--- src/rtl/prop_clkrst_pkg.sv ---
// prop_clkrst_pkg: state encodings, clock-select codes and PLL/oscillator mask for prop_clkrst
package prop_clkrst_pkg;
  typedef enum logic [1:0] {
    RST   = 2'd0,
    RUN   = 2'd1,
    PULSE = 2'd2,
    HOLD  = 2'd3
  } state_t;
  localparam logic [2:0] CS_RCFAST = 3'b000;
  localparam logic [2:0] CS_RCSLOW = 3'b001;
  localparam logic [2:0] CS_XINPUT = 3'b010;
  localparam logic [2:0] CS_X1     = 3'b011;
  localparam logic [2:0] CS_X2     = 3'b100;
  localparam logic [2:0] CS_X4     = 3'b101;
  localparam logic [2:0] CS_X8     = 3'b110;
  localparam logic [2:0] CS_X16    = 3'b111;
  localparam logic [1:0] PLL_OSC   = 2'b11;
endpackage

--- src/rtl/prop_clkrst_sync.sv ---
// sync_ff: multi-stage synchronizer for an asynchronous input, reset to its inactive level
module sync_ff #(
  parameter int WIDTH = 1,
  parameter int STAGES = 2,
  parameter logic [WIDTH-1:0] RESET_VAL = '0
) (
  input  logic             clk,
  input  logic             res,
  input  logic [WIDTH-1:0] d,
  output logic [WIDTH-1:0] q
);
  logic [STAGES-1:0][WIDTH-1:0] r;
  // shift the input through STAGES flops; the last stage is the clean copy
  always_ff @(posedge clk or posedge res)
    if (res) r <= {STAGES{RESET_VAL}};
    else r <= {r[STAGES-2:0], d};
  assign q = r[STAGES-1];
endmodule

--- src/rtl/prop_clkrst.sv ---
// prop_clkrst: DTR reset pulse, external/reboot reset merge and clk_en divider (optional DTR via CLKRST_DTR_EN)
module prop_clkrst
  import prop_clkrst_pkg::*;
#(
  parameter int PULSE_CYCLES = 2400,
  parameter int CNT_W = 24,
  parameter int DIV_W = 13,
  parameter int SYNC_STAGES = 2
) (
  input  logic       clk,
  input  logic       res,
`ifdef CLKRST_DTR_EN
  input  logic       dtr,
`endif
  input  logic       ext_resn,
  input  logic [7:0] cfg,
  output logic       nres,
  output logic       clk_en,
  output logic [1:0] state
);
  localparam logic [DIV_W-1:0] ONE = 1;
  state_t st, nxt;
  logic ext_s, rise, pe;
  logic [7:0] cfgx;
  logic [2:0] cs;
  logic [DIV_W-1:0] acc, inc;
  logic unused_cfg;
  sync_ff #(.WIDTH(1), .STAGES(SYNC_STAGES), .RESET_VAL(1'b1)) u_ext (
    .clk(clk), .res(res), .d(ext_resn), .q(ext_s)
  );
`ifdef CLKRST_DTR_EN
  logic dtr_s, dtr_q;
  logic [CNT_W-1:0] cnt;
  sync_ff #(.WIDTH(1), .STAGES(SYNC_STAGES), .RESET_VAL(1'b0)) u_dtr (
    .clk(clk), .res(res), .d(dtr), .q(dtr_s)
  );
  assign rise = dtr_s & ~dtr_q;
  // DTR edge history and pulse counter, which runs only while pulsing
  always_ff @(posedge clk or posedge res)
    if (res) begin
      dtr_q <= 1'b0;
      cnt <= '0;
    end else begin
      dtr_q <= dtr_s;
      cnt <= (st == PULSE) ? cnt + 1'b1 : '0;
    end
`else
  logic [CNT_W-1:0] unused_par;
  assign unused_par = CNT_W'(PULSE_CYCLES);
  assign rise = 1'b0;
`endif
  // next state: hold has priority over a DTR rise; ext_s only matters at pulse expiry
  always_comb begin
    nxt = HOLD;
    case (st)
      RST: nxt = HOLD;
      RUN: nxt = (!ext_s || cfgx[7]) ? HOLD : rise ? PULSE : RUN;
`ifdef CLKRST_DTR_EN
      PULSE: nxt = !dtr_s ? RUN : (cnt == CNT_W'(PULSE_CYCLES - 1)) ? (ext_s ? RUN : HOLD) : PULSE;
`endif
      HOLD: nxt = (ext_s && !cfgx[7]) ? RUN : HOLD;
      default: nxt = HOLD;
    endcase
  end
  // state register with nres registered alongside so it is glitch-free
  always_ff @(posedge clk or posedge res)
    if (res) begin
      st <= RST;
      nres <= 1'b0;
    end else begin
      st <= nxt;
      nres <= (nxt == RUN);
    end
  assign state = st;
  assign pe = cfgx[6:5] == PLL_OSC;
  assign cs = cfgx[2:0];
  assign unused_cfg = ^cfgx[4:3];
  // accumulator step; outside RUN the fastest rate keeps the core clocking through reset
  always_comb
    inc = (st != RUN || (pe && cs == CS_X16)) ? ONE << (DIV_W - 1)
        : (pe && cs == CS_X8) ? ONE << (DIV_W - 2)
        : (pe && cs == CS_X4) ? ONE << (DIV_W - 3)
        : ((pe && cs == CS_X2) || cs == CS_RCFAST) ? ONE << (DIV_W - 4)
        : ((pe && cs == CS_X1) || (cfgx[5] && cs == CS_XINPUT)) ? ONE << (DIV_W - 5)
        : (cs == CS_RCSLOW) ? ONE : '0;
  // cfg capture and phase accumulator; the carry out becomes the registered clk_en
  always_ff @(posedge clk or posedge res)
    if (res) begin
      cfgx <= '0;
      acc <= '0;
      clk_en <= 1'b0;
    end else begin
      cfgx <= cfg;
      {clk_en, acc} <= {1'b0, acc} + {1'b0, inc};
    end
endmodule
--- config.mk ---
export PLATFORM = asap7
export DESIGN_NAME = prop_clkrst
export DESIGN_NICKNAME = d
export VERILOG_FILES = /design/src/rtl/prop_clkrst_pkg.sv /design/src/rtl/prop_clkrst_sync.sv /design/src/rtl/prop_clkrst.sv
export SDC_FILE = /design/constraint.sdc
export NUM_CORES = 1
export LEC_CHECK = 0
export BUFFER_PORTS_ARGS = -buffer_cell BUFx2_ASAP7_75t_R
export CAP_MARGIN = 20
export CORE_MARGIN = 2
export CORE_UTILIZATION = 58
export CORNER = BC
export DETAILED_ROUTE_END_ITERATION = 10
export GPL_ROUTABILITY_DRIVEN = 0
export PLACE_DENSITY = 0.78
export SLEW_MARGIN = 20
export SYNTH_ARGS = -nofsm -noshare
export SYNTH_HDL_FRONTEND = slang
export SYNTH_HIERARCHICAL = 1
export SYNTH_MINIMUM_KEEP_SIZE = 0
export SYNTH_SLANG_ARGS = --single-unit
--- constraint.sdc ---
# times in ps, capacitances in fF
create_clock -name clk -period 240 [get_ports clk]
set_input_delay 60 -clock clk [delete_from_list [all_inputs] [get_ports clk]]
set_output_delay 60 -clock clk [all_outputs]
set_load 3 [all_outputs]
======== Word-level counts from Yosys, hierarchy flattened ========
Index checks and enable logic that the tools add are counted.
operators by class
  mux-type cells .......................... 9
  equality and inequality tests ........... 12
  reduce and logical (&&, ||, !) cells .... 14
  $add $sub $neg .......................... 1
operator list
  kind                                                                   number
  13-bit by 13-bit adder with 14-bit output                              1
  13-bit 2-to-1 mux                                                      1
  3-bit equality test, second input constant                             4
  12-bit 2-to-1 mux                                                      1
  11-bit 2-to-1 mux                                                      1
  10-bit 2-to-1 mux                                                      1
  9-bit 2-to-1 mux                                                       1
  1-bit logical AND                                                      7
  3-bit by 2-bit equality test with 1-bit output, second input constant  2
  2-bit by 1-bit equality test with 1-bit output, second input constant  2
  2-bit equality test, second input constant                             2
  1-bit logical OR                                                       4
  2-bit 2-to-1 mux                                                       2
  2-bit case mux with 2 select lines                                     1
  3-bit by 1-bit equality test with 1-bit output, second input constant  1
  3-bit logical NOT                                                      1
  1-bit logical NOT                                                      2
  2-bit by 1-bit != test with 1-bit output, second input constant        1
  1-bit 2-to-1 mux                                                       1
word-level totals
  register bits after elaboration ......... 27
  word-level logic and storage cells ...... 43
  output and inout port bits .............. 4
  bits of input ports ..................... 11

======== Logic depth before layout (Yosys ltp) ========
Gate-level depths: netlist (run 1).
  word-level depth ........................ 9
  gate-level depth with buffers ........... 6
  depth with buffers taken out ............ 6

======== Cells and area by module ========
Netlist (run 1), hierarchy kept.
modules (own cells, without submodules)
  module       sequential area each (sq um)  area an instance (sq um)  instances  cells each
  prop_clkrst  8.719                         17.802                    1          105
  sync_ff      0.758                         1.021                     1          6

======== Worst setup path before layout (run 1) ========
Ideal clock, no wire load.
  path type ............................... reg-to-reg
  start ................................... register cfgx[6]
  end ..................................... register acc[12]
  data required time ...................... 224.9 ps
  data arrival time ....................... 202.3 ps
  buffers on the path ..................... 0
  slack ................................... 22.6 ps
  setup time .............................. 15.1 ps
  stages on the path, launching flop included .. 7
  cells stage by stage .................... DFFASRHQNx1 OR3x1 OR5x1 XOR2x2 OA211x2 AO32x1 NOR3x1
on the way
  word-level cells in the longest chain between the ends .. 9
  elaborated cells between the ends (all ways) .. 15
ends and longest elaborated chain
  item                                           RTL line           text
  start, declared                                prop_clkrst.sv:24  logic [7:0] cfgx;
  start signal, assigned                         prop_clkrst.sv:93  cfgx <= cfg;
  2-bit equality test (*)                        prop_clkrst.sv:75  assign pe = cfgx[6:5] == PLL_OSC;
  1-bit logical AND                              prop_clkrst.sv:84  : ((pe && cs == CS_X1) || (cfgx[5] && cs == CS_XINPUT)) ? ONE << (DIV_W - 5)
  1-bit logical OR                               prop_clkrst.sv:84
  9-bit 2-to-1 mux                               prop_clkrst.sv:84
  10-bit 2-to-1 mux                              prop_clkrst.sv:83  : ((pe && cs == CS_X2) || cs == CS_RCFAST) ? ONE << (DIV_W - 4)
  11-bit 2-to-1 mux                              prop_clkrst.sv:82  : (pe && cs == CS_X4) ? ONE << (DIV_W - 3)
  12-bit 2-to-1 mux                              prop_clkrst.sv:81  : (pe && cs == CS_X8) ? ONE << (DIV_W - 2)
  13-bit 2-to-1 mux (*)                          prop_clkrst.sv:80  inc = (st != RUN || (pe && cs == CS_X16)) ? ONE << (DIV_W - 1)
  13-bit by 13-bit adder with 14-bit output (*)  prop_clkrst.sv:94  {clk_en, acc} <= {1'b0, acc} + {1'b0, inc};
  end signal, assigned                           prop_clkrst.sv:94
  end, declared                                  prop_clkrst.sv:26  logic [DIV_W-1:0] acc, inc;
Mark *: on every way between the ends. The rest lies on a longest branch, timed or not.

======== Final worst setup path (run 1) ========
  start ................................... register cfgx[2]
  end ..................................... register acc[12]
on the way
  word-level cells in the longest chain between the ends .. 9
  elaborated cells between the ends (all ways) .. 24
ends and longest elaborated chain
  item                                            RTL line
  3-bit by 2-bit equality test with 1-bit output  prop_clkrst.sv:84
  1-bit logical AND                               prop_clkrst.sv:84
  1-bit logical OR                                prop_clkrst.sv:84
  9-bit 2-to-1 mux                                prop_clkrst.sv:84
  10-bit 2-to-1 mux                               prop_clkrst.sv:83
  11-bit 2-to-1 mux                               prop_clkrst.sv:82
  12-bit 2-to-1 mux                               prop_clkrst.sv:81
  13-bit 2-to-1 mux (*)                           prop_clkrst.sv:80
  13-bit by 13-bit adder with 14-bit output (*)   prop_clkrst.sv:94
Marks and branches as above.

==> results of run 1 <==
==> Yosys cell counts <==
master / count / share of area, %
AND2x2: 3 / 1.4
AND3x1: 3 / 1.4
AND4x1: 2 / 1.1
AO211x2: 1 / 1.2
AO21x1: 4 / 1.9
AO31x2: 1 / 1.2
AO32x1: 2 / 1.2
AOI211x1: 2 / 1.9
AOI21x1: 1 / 0.62
DFFASRHQNx1: 25 / 50
INVx1: 9 / 2.1
INVx2: 3 / 0.93
INVx3: 3 / 1.2
NAND2x1: 4 / 1.9
NAND3x1: 2 / 1.7
NOR2x1: 5 / 2.3
NOR3x1: 2 / 1.7
OA211x2: 3 / 1.9
OA21x2: 2 / 1.1
OA31x2: 1 / 1.2
OAI21x1: 3 / 1.9
OR2x2: 1 / 0.46
OR3x1: 6 / 2.8
OR4x1: 3 / 1.6
OR4x2: 2 / 1.2
OR5x1: 2 / 1.2
TIEHIx1: 2 / 0.46
XNOR2x1: 3 / 2.8
XNOR2x2: 2 / 1.7
XOR2x2: 9 / 7.7
==> routing by layer <==
layer  vias up  global-route usage, %  wire length, µm
M1         434                      -                -
M2         632                   7.41               97
M3          67                   7.24              136
M4          11                   2.08               33
M5           0                   1.47                9
M6           0                      0                0
M7           -                      0                0
==> cells by family (layout without fill, tap and decap cells) <==
kind of cell	Yosys count	count (layout)	share of synthesized area, %
xor+xnor	14	14	12.2
buf+inv	15	33	4.18
simple gates	35	35	18.8
compound gates	20	20	14.0
flops	25	25	50.3
other cells	2	26	0.465
==> report_power, final <==
| group | switching, W | internal (W) |
|---|---|---|
| sequential | 0.0000155 | 0.000137 |
| combinational | 0.0000448 | 0.0000412 |
| clock | 0.0000453 | 0.0000224 |
| total | 0.000106 | 0.000200 |
==> registers in the layout, summed over array words and instances, names as in the netlist <==
register  cells
u_ext/q       1
u_ext/r       1
acc          13
state         2
cfgx          6
clk_en        1
nres          1
==> final cells by class <==
| cell class | count | area [µm²] | share of cell area (%) |
|---|---|---|---|
| multi-input cells | 69 | 8.47 | 37.9 |
| well taps | 40 | 1.17 | 5.21 |
| repair buffers | 14 | 1.05 | 4.69 |
| clock buffers | 4 | 0.292 | 1.30 |
| flip-flops and latches | 25 | 9.48 | 42.3 |
| inverters | 15 | 0.787 | 3.52 |
| tie cells | 26 | 1.14 | 5.08 |
==> final timing paths <==
check | startpoint | to | slack (ps) | cells past startpoint
worst max-delay path | cfgx[2]$_DFF_PP0_ | acc[12]$_DFF_PP0_ | 5 | 6
worst min-delay path | res | u_ext/q$_DFF_PP1_ | 17 | 2
worst max register to register | cfgx[2]$_DFF_PP0_ | acc[12]$_DFF_PP0_ | 5 | 6
worst min register to register | cfgx[7]$_DFF_PP0_ | state[1]$_DFF_PP0_ | 35 | 1
max in group asynchronous | res | acc[12]$_DFF_PP0_ | 158 | 2
min in group clk | cfg[6] | cfgx[6]$_DFF_PP0_ | 19 | 1
==> worst reg2reg max path, stage delays in order (launching register included) <==
cell	delay, ps
DFFASRHQNx1	54
INVx1	14
OR5x1	45
OR4x1	40
OR3x1	31
OA211x2	26
NOR3x1	10
==> metrics by stage <==
stage	TNS (ps)	worst slack, ps
global placement	0	13.6
detailed placement	0	12.5
finish	0	5.37
global route	-0.946	-0.946
CTS	0	5.70
floorplan	0	22.6
==> flow_summary.yaml, run 1 <==
cells_and_area:
  stdcell_area_um2: 22.4
  stdcell_count: 193
  layout_common_cells: "TIEHIx1 (26), DFFASRHQNx1 (25), BUFx2 (16)"
  area_growth_pct: 18.9
  nNetsFinal: 165
  drive_gt1_share_pct: 32.0
  utilization_pct: 73.8
  final_common_cell: "TIEHIx1"
  num-fill-cells: 135
  diodes: 0
detailed_routing:
  drt_wl_total_um: 277
  num_vias: 1144
  drc: 0
  vias_per_cell: 5.93
  antenna_left: 0
  firstDrtPassIters: 3
  routedWlPerCell_um: 1.44
  drt_iter0_markers: 25
placed_design:
  dp_hpwl_um: 218
  dpl_cell_area_um2: 22.0
  dp.cells: 188
  numPortBuffers: 12
timing:
  tightest_slew_ps: 139
  layout_min_cycle_time_ps: 235
  finalCritPeriodShare_pct: 97.8
  relSlewSlack_pct: 56.5
  skew_ps: 3.91
  fmax_mhz: 4260
  whs_ps: 16.7
  hold_violations: 0
  setup_violations: 0
  maxSlewViolCount: 0
clocking:
  insertion_delay_ps: 37
  hold_buffers: 0
  htree_levels: 1
  cts.clk_slew.worst_paths_ps: 30
  clk_path_buf_depth: 2
  cts_buffers: 3
  cts.sinks: 25
  tritoncts: "built"
  cts_setup_buffers: 0
  cts_resized: 0
  root_buffer: "BUFx2"
global_routing:
  grt_pass1_wl_um: 467
  grt-ovfl-total: 0
  grt_max_degree: 24
  grt_pass1_vias: 1060
  grt.total_usage_pct: 3.71
critical_path:
  arrival_ps: 257
  end_kind: "flip-flop"
  critPathLaunchType: "flip-flop"
  critPathBufInv: 1
  critPathSlowestCell: "DFFASRHQNx1"
  worstPathRequired_ps: 263
  crit_fanout: 4
  path_delay_family: "simple AND/OR/NAND/NOR gates"
  crit_chain: "INVx1 > OR5x1 > OR4x1 > OR3x1 > OA211x2 > NOR3x1"
  crit_path_max_incr_delay_ps: 54
  critical_path_class: "reg2reg"
floorplanning:
  row_count: 20
  fp.dieH_um: 9.70
  io_pins: 15
  start_util_pct: 62.1
  core_area_um2: 30.3
  dieArea_um2: 94.0
  die_x_um: 9.70
power:
  p_total_w: 0.000306
  cellLeakagePower_nw: 9.97
  vdd_drop_max_uv: 9260
  p_per_area_nw_per_um2: 13700
synthesis:
  ys_seq_area_share_pct: 50.3
  ys_types: 30
  ys_ff_latch: 25
  syn_area_um2: 18.8
  yosysWarnings: 33
  syn_avg_cell_area_um2: 0.170
  synthCells: 111
status:
  status: "finished, final reports clean"
worst_hold_path:
  hp-class: "in2async"
job:
  maxCapViolCount: 0
No activity file was read; power rests on OpenSTA's default activity.
==> inputs of run 2 (changes only) <==
--- a/config.mk
+++ b/config.mk
@@ -8,11 +8,11 @@
 export BUFFER_PORTS_ARGS = -buffer_cell BUFx2_ASAP7_75t_R
 export CAP_MARGIN = 20
 export CORE_MARGIN = 2
-export CORE_UTILIZATION = 58
+export CORE_UTILIZATION = 30
 export CORNER = BC
 export DETAILED_ROUTE_END_ITERATION = 10
 export GPL_ROUTABILITY_DRIVEN = 0
-export PLACE_DENSITY = 0.78
+export PLACE_DENSITY = 0.46
 export SLEW_MARGIN = 20
 export SYNTH_ARGS = -nofsm -noshare
 export SYNTH_HDL_FRONTEND = slang
==> flow_summary.yaml, run 2 (synthesis gave the netlist of run 1 again) <==
critical_path:
  critical_path_class: "reg2reg"
  arrival_ps: 255
  crit_chain: "OR3x1 > OR5x1 > XOR2x2 > OA211x2 > AO32x1 > NOR3x1"
  r2r_setup_slack_ps: 9
  critPathSlowestCell: "DFFASRHQNx1"
  critPathLaunchType: "flip-flop"
  end_kind: "flip-flop"
  crit_fanout: 4
  crit_path_max_incr_delay_ps: 57
  worstPathRequired_ps: 264
global_routing:
  grt_use_m2_pct: 5.26
  grt_pass1_wl_um: 492
  grt.total_usage_pct: 2.69
  grt_pass1_vias: 1081
  grt_max_degree: 24
  grt_util_m4_pct: 1.52
  top_usage_layer: "M3"
  m3_usage_pct: 5.58
  grt-ovfl-total: 0
power:
  clock_power_share_pct: 22.7
  p_per_area_nw_per_um2: 13400
  vdd_drop_max_uv: 3070
  cellLeakagePower_nw: 10.2
  comb_power_share_pct: 27.8
  seqPwrFrac_pct: 49.5
  p_sw_share_pct: 35.0
  power.internal_w: 0.000200
  power.switching_w: 0.000108
clocking:
  root_buffer: "BUFx2"
  hold_buffers: 0
  clk_path_buf_depth: 2
  cts_buffers: 3
  cts.sinks: 25
  cts_resized: 0
  cts_setup_buffers: 0
  tritoncts: "built"
  htree_levels: 1
  cts.clk_slew.worst_paths_ps: 31
  insertion_delay_ps: 37
detailed_routing:
  antenna_left: 0
  drt_wl_total_um: 296
  num_vias: 1145
  routedWlPerCell_um: 1.40
  firstDrtPassIters: 2
  drc: 0
  drt_iter0_markers: 23
  vias_per_cell: 5.43
cells_and_area:
  nNetsFinal: 167
  layout_common_cells: "TIEHIx1 (26), DFFASRHQNx1 (25), BUFx2 (16)"
  diodes: 0
  drive_gt1_share_pct: 32.9
  largest_reg_flops: 13
  area_growth_pct: 22.3
  stdcell_count: 211
  largest_register: "acc"
  final_common_cell: "TIEHIx1"
  utilization_pct: 38.9
floorplanning:
  core_area_um2: 59.2
  fp.dieH_um: 11.9
  row_count: 28
  die_x_um: 11.9
  io_pins: 15
  start_util_pct: 31.8
  dieArea_um2: 142
job:
  maxCapViolCount: 0
status:
  status: "finished, final reports clean"
worst_hold_path:
  hp-class: "in2async"
placed_design:
  dp_slack_ps: 15.2
  dp.cells: 207
  dp_hpwl_um: 236
  numPortBuffers: 12
timing:
  tightest_slew_ps: 143
  setup_ws_ps: 8.95
  fin_tns_setup_ps: 0
  maxSlewViolCount: 0
  finalCritPeriodShare_pct: 96.3
  fmax_mhz: 4330
  skew_ps: 3.35
  rsz0062_at_grt: "false"
  layout_min_cycle_time_ps: 231
  setup_violations: 0
  relSlewSlack_pct: 55.4
  hold_violations: 0
run 2: final timing paths:
check                                   from                 end  cells after the start
min in group clk                      cfg[2]   cfgx[2]$_DFF_PP0_                      1
max in group asynchronous                res    acc[1]$_DFF_PP0_                      2
hold / removal                           res   u_ext/q$_DFF_PP1_                      2
setup reg to reg           cfgx[5]$_DFF_PP0_   acc[12]$_DFF_PP0_                      6
hold reg to reg            cfgx[7]$_DFF_PP0_  state[1]$_DFF_PP0_                      1
setup / recovery           cfgx[5]$_DFF_PP0_   acc[12]$_DFF_PP0_                      6
run 2: metal layers:
metal  up-vias  wire, µm
M7           -         0
M4          12        25
M5           0         6
M6           0         0
M2         652       112
M3          43       152
M1         438         -
run 2: power by group through the flow:
stage / Clock [W] / Sequential [W] / Combinational [W]
6_report: 0.0000699 / 0.000152 / 0.0000858
5_1_grt: 0.0000759 / 0.000154 / 0.0000899
4_1_cts: 0.0000718 / 0.000153 / 0.0000863
3_5_place_dp: 0 / 0.000156 / 0.0000861
3_3_place_gp: 0 / 0.000156 / 0.0000857
2_1_floorplan: 0 / 0.000154 / 0.0000725
run 2: cell type report:
| type | instances | area (µm²) |
|---|---|---|
| sequential | 25 | 9.48 |
| multi-input combinational | 69 | 8.47 |
| tap | 56 | 1.63 |
| tie | 26 | 1.14 |
| clock buffer | 4 | 0.292 |
| timing repair buffer | 16 | 1.22 |
| fill | 315 | 36.2 |
| inverter | 15 | 0.787 |
run 2: critical path, delay by kind of cell, from the launching register on:
family,cells,cell delay [ps]
AO/OA/AOI/OAI,2,54
XOR/XNOR,1,28
flip-flops,1,57
AND/OR/NAND/NOR,3,79
run 2: metrics by stage:
step	hold slack [ps]	total power, W	cell area (µm²)
after global routing	14.6	0.000319	23.0
after floorplan	34.3	0.000227	19.9
after detailed placement	35.5	0.000242	22.7
after global placement	34.9	0.000242	22.7
final	15.9	0.000308	23.0
after CTS	15.5	0.000311	23.0
==> inputs of run 3 (changes only) <==
--- a/config.mk
+++ b/config.mk
@@ -7,12 +7,14 @@
 export LEC_CHECK = 0
 export BUFFER_PORTS_ARGS = -buffer_cell BUFx2_ASAP7_75t_R
 export CAP_MARGIN = 20
+export CELL_PAD_IN_SITES_DETAIL_PLACEMENT = 2
+export CELL_PAD_IN_SITES_GLOBAL_PLACEMENT = 2
 export CORE_MARGIN = 2
 export CORE_UTILIZATION = 30
 export CORNER = BC
 export DETAILED_ROUTE_END_ITERATION = 10
 export GPL_ROUTABILITY_DRIVEN = 0
-export PLACE_DENSITY = 0.46
+export PLACE_DENSITY = 0.6
 export SLEW_MARGIN = 20
 export SYNTH_ARGS = -nofsm -noshare
 export SYNTH_HDL_FRONTEND = slang
==> constraint.sdc (replaced) <==
# times in ps, capacitances in fF
create_clock -name clk -period 240 [get_ports clk]
set_input_delay 60 -clock clk [delete_from_list [all_inputs] [get_ports clk]]
set_output_delay 60 -clock clk [all_outputs]
set_load 5 [all_outputs]
==> flow_summary.yaml, run 3 (synthesis gave the netlist of run 1 again) <==
critical_path:
  worstPathRequired_ps: 265
  r2r-end: "acc[12]$_DFF_PP0_"
  critPathLaunchType: "flip-flop"
  critPathSlowestCell: "DFFASRHQNx1"
  arrival_ps: 254
  end_kind: "flip-flop"
  crit_fanout: 4
  reg2reg_depth: 6
  cp-startpoint: "cfgx[5]$_DFF_PP0_"
  crit_chain: "OR3x1 > OR5x1 > XOR2x2 > OA211x2 > AO32x1 > NOR3x1"
  r2r-start: "cfgx[5]$_DFF_PP0_"
  crit_path_max_incr_delay_ps: 56
  worstSetupEndpoint: "acc[12]$_DFF_PP0_"
  r2r_setup_slack_ps: 11
  critical_path_class: "reg2reg"
clocking:
  cts_buffers: 3
  cts.clk_slew.worst_paths_ps: 32
  cts_setup_buffers: 0
  tritoncts: "built"
  cts.sinks: 25
  insertion_delay_ps: 38
  cts_resized: 0
  htree_levels: 1
  clk_path_buf_depth: 2
  hold_buffers: 0
  root_buffer: "BUFx2"
cells_and_area:
  largest_reg_flops: 13
  diodes: 0
  area_growth_pct: 21.8
  layout_common_cells: "TIEHIx1 (26), DFFASRHQNx1 (25), BUFx2 (16)"
  stdcell_area_um2: 22.9
  nNetsFinal: 166
  ff_latch_area_um2: 9.48
  final_common_cell: "TIEHIx1"
  drive_gt1_share_pct: 32.5
  num-fill-cells: 335
  multi_input_area_um2: 8.47
  largest_register: "acc"
placed_design:
  dp_slack_ps: 14.7
  dpl_cell_area_um2: 22.6
  numPortBuffers: 12
  dp_hpwl_um: 276
timing:
  fmax_mhz: 4360
  tightest_slew_ps: 144
  finalCritPeriodShare_pct: 95.5
  skew_ps: 4.22
  maxSlewViolCount: 0
  relSlewSlack_pct: 54.9
  hold_violations: 0
  rsz0062_at_grt: "false"
  setup_violations: 0
  setup_ws_ps: 10.8
  layout_min_cycle_time_ps: 229
  fin_tns_setup_ps: 0
floorplanning:
  start_util_pct: 31.8
  core_area_um2: 59.2
  fp.dieH_um: 11.9
  io_pins: 15
  dieArea_um2: 142
  die_x_um: 11.9
  row_count: 28
detailed_routing:
  antenna_left: 0
  drc: 0
  num_vias: 1131
  firstDrtPassIters: 3
  drt_wl_total_um: 339
  drt_iter0_markers: 3
  vias_per_cell: 5.39
  routedWlPerCell_um: 1.61
global_routing:
  m3_usage_pct: 6.64
  top_usage_layer: "M3"
  grt.total_usage_pct: 3.08
  grt_use_m2_pct: 5.84
  grt-ovfl-total: 0
  grt_pass1_vias: 1116
  grt_pass1_wl_um: 547
  grt_util_m4_pct: 1.55
  grt_max_degree: 24
power:
  vdd_drop_max_uv: 2670
  cellLeakagePower_nw: 10.2
  p_per_area_nw_per_um2: 13600
status:
  status: "finished, final reports clean"
worst_hold_path:
  hp-class: "in2async"
job:
  maxCapViolCount: 0
-- run 3: critical path: cells and delay by family, from the launching register on --
family                    cells  cell delay, ps
and+or+nand+nor               3              79
xor gates and xnor gates      1              28
DFF                           1              56
AOI/OAI and AO/OA             2              54
-- run 3: layer usage --
metal | vias up | share of wire, % | routed length, µm
M7 | - | 0 | 0
M6 | 0 | 0 | 0
M5 | 0 | 2.4 | 8
M4 | 10 | 6.5 | 22
M3 | 26 | 52 | 176
M2 | 658 | 39 | 131
M1 | 437 | - | -
-- run 3: worst min path at each step --
stage          depth (start not counted)            startpoint            endpoint
6_report                               2                   res   u_ext/q$_DFF_PP1_
5_1_grt                                2                   res   u_ext/q$_DFF_PP1_
4_1_cts                                2                   res   u_ext/q$_DFF_PP1_
3_5_place_dp                           1  u_ext/r[0]$_DFF_PP1_   u_ext/q$_DFF_PP1_
3_3_place_gp                           1     cfgx[7]$_DFF_PP0_  state[1]$_DFF_PP0_
2_1_floorplan                          1  u_ext/r[0]$_DFF_PP1_   u_ext/q$_DFF_PP1_
-- run 3: final cells by class --
class	count	share of cell area (%)
Clock buffer	4	1.27
Inverter	15	3.43
Multi-Input combinational cell	69	36.9
Sequential cell	25	41.3
Tap cell	56	7.12
Tie cell	26	4.96
Timing Repair Buffer	15	4.96
-- run 3: metrics by stage --
| stage | instances | hold slack, ps | utilization [%] | power [W] |
|---|---|---|---|---|
| after global placement | 206 | 35.0 | 38.3 | 0.000245 |
| after floorplan | 135 | 34.3 | - | 0.000230 |
| after global routing | 210 | 14.7 | 38.7 | 0.000323 |
| after detailed placement | 206 | 35.5 | 38.3 | 0.000246 |
| after CTS | 210 | 15.4 | 38.7 | 0.000315 |
| final | 210 | 15.2 | 38.7 | 0.000312 |
-- run 3: report_power, final --
group / switching, W / leakage (nW) / internal (W)
registers: 0.0000166 / 2.79 / 0.000137
clock network: 0.0000478 / 0.174 / 0.0000225
logic: 0.0000472 / 7.20 / 0.0000409
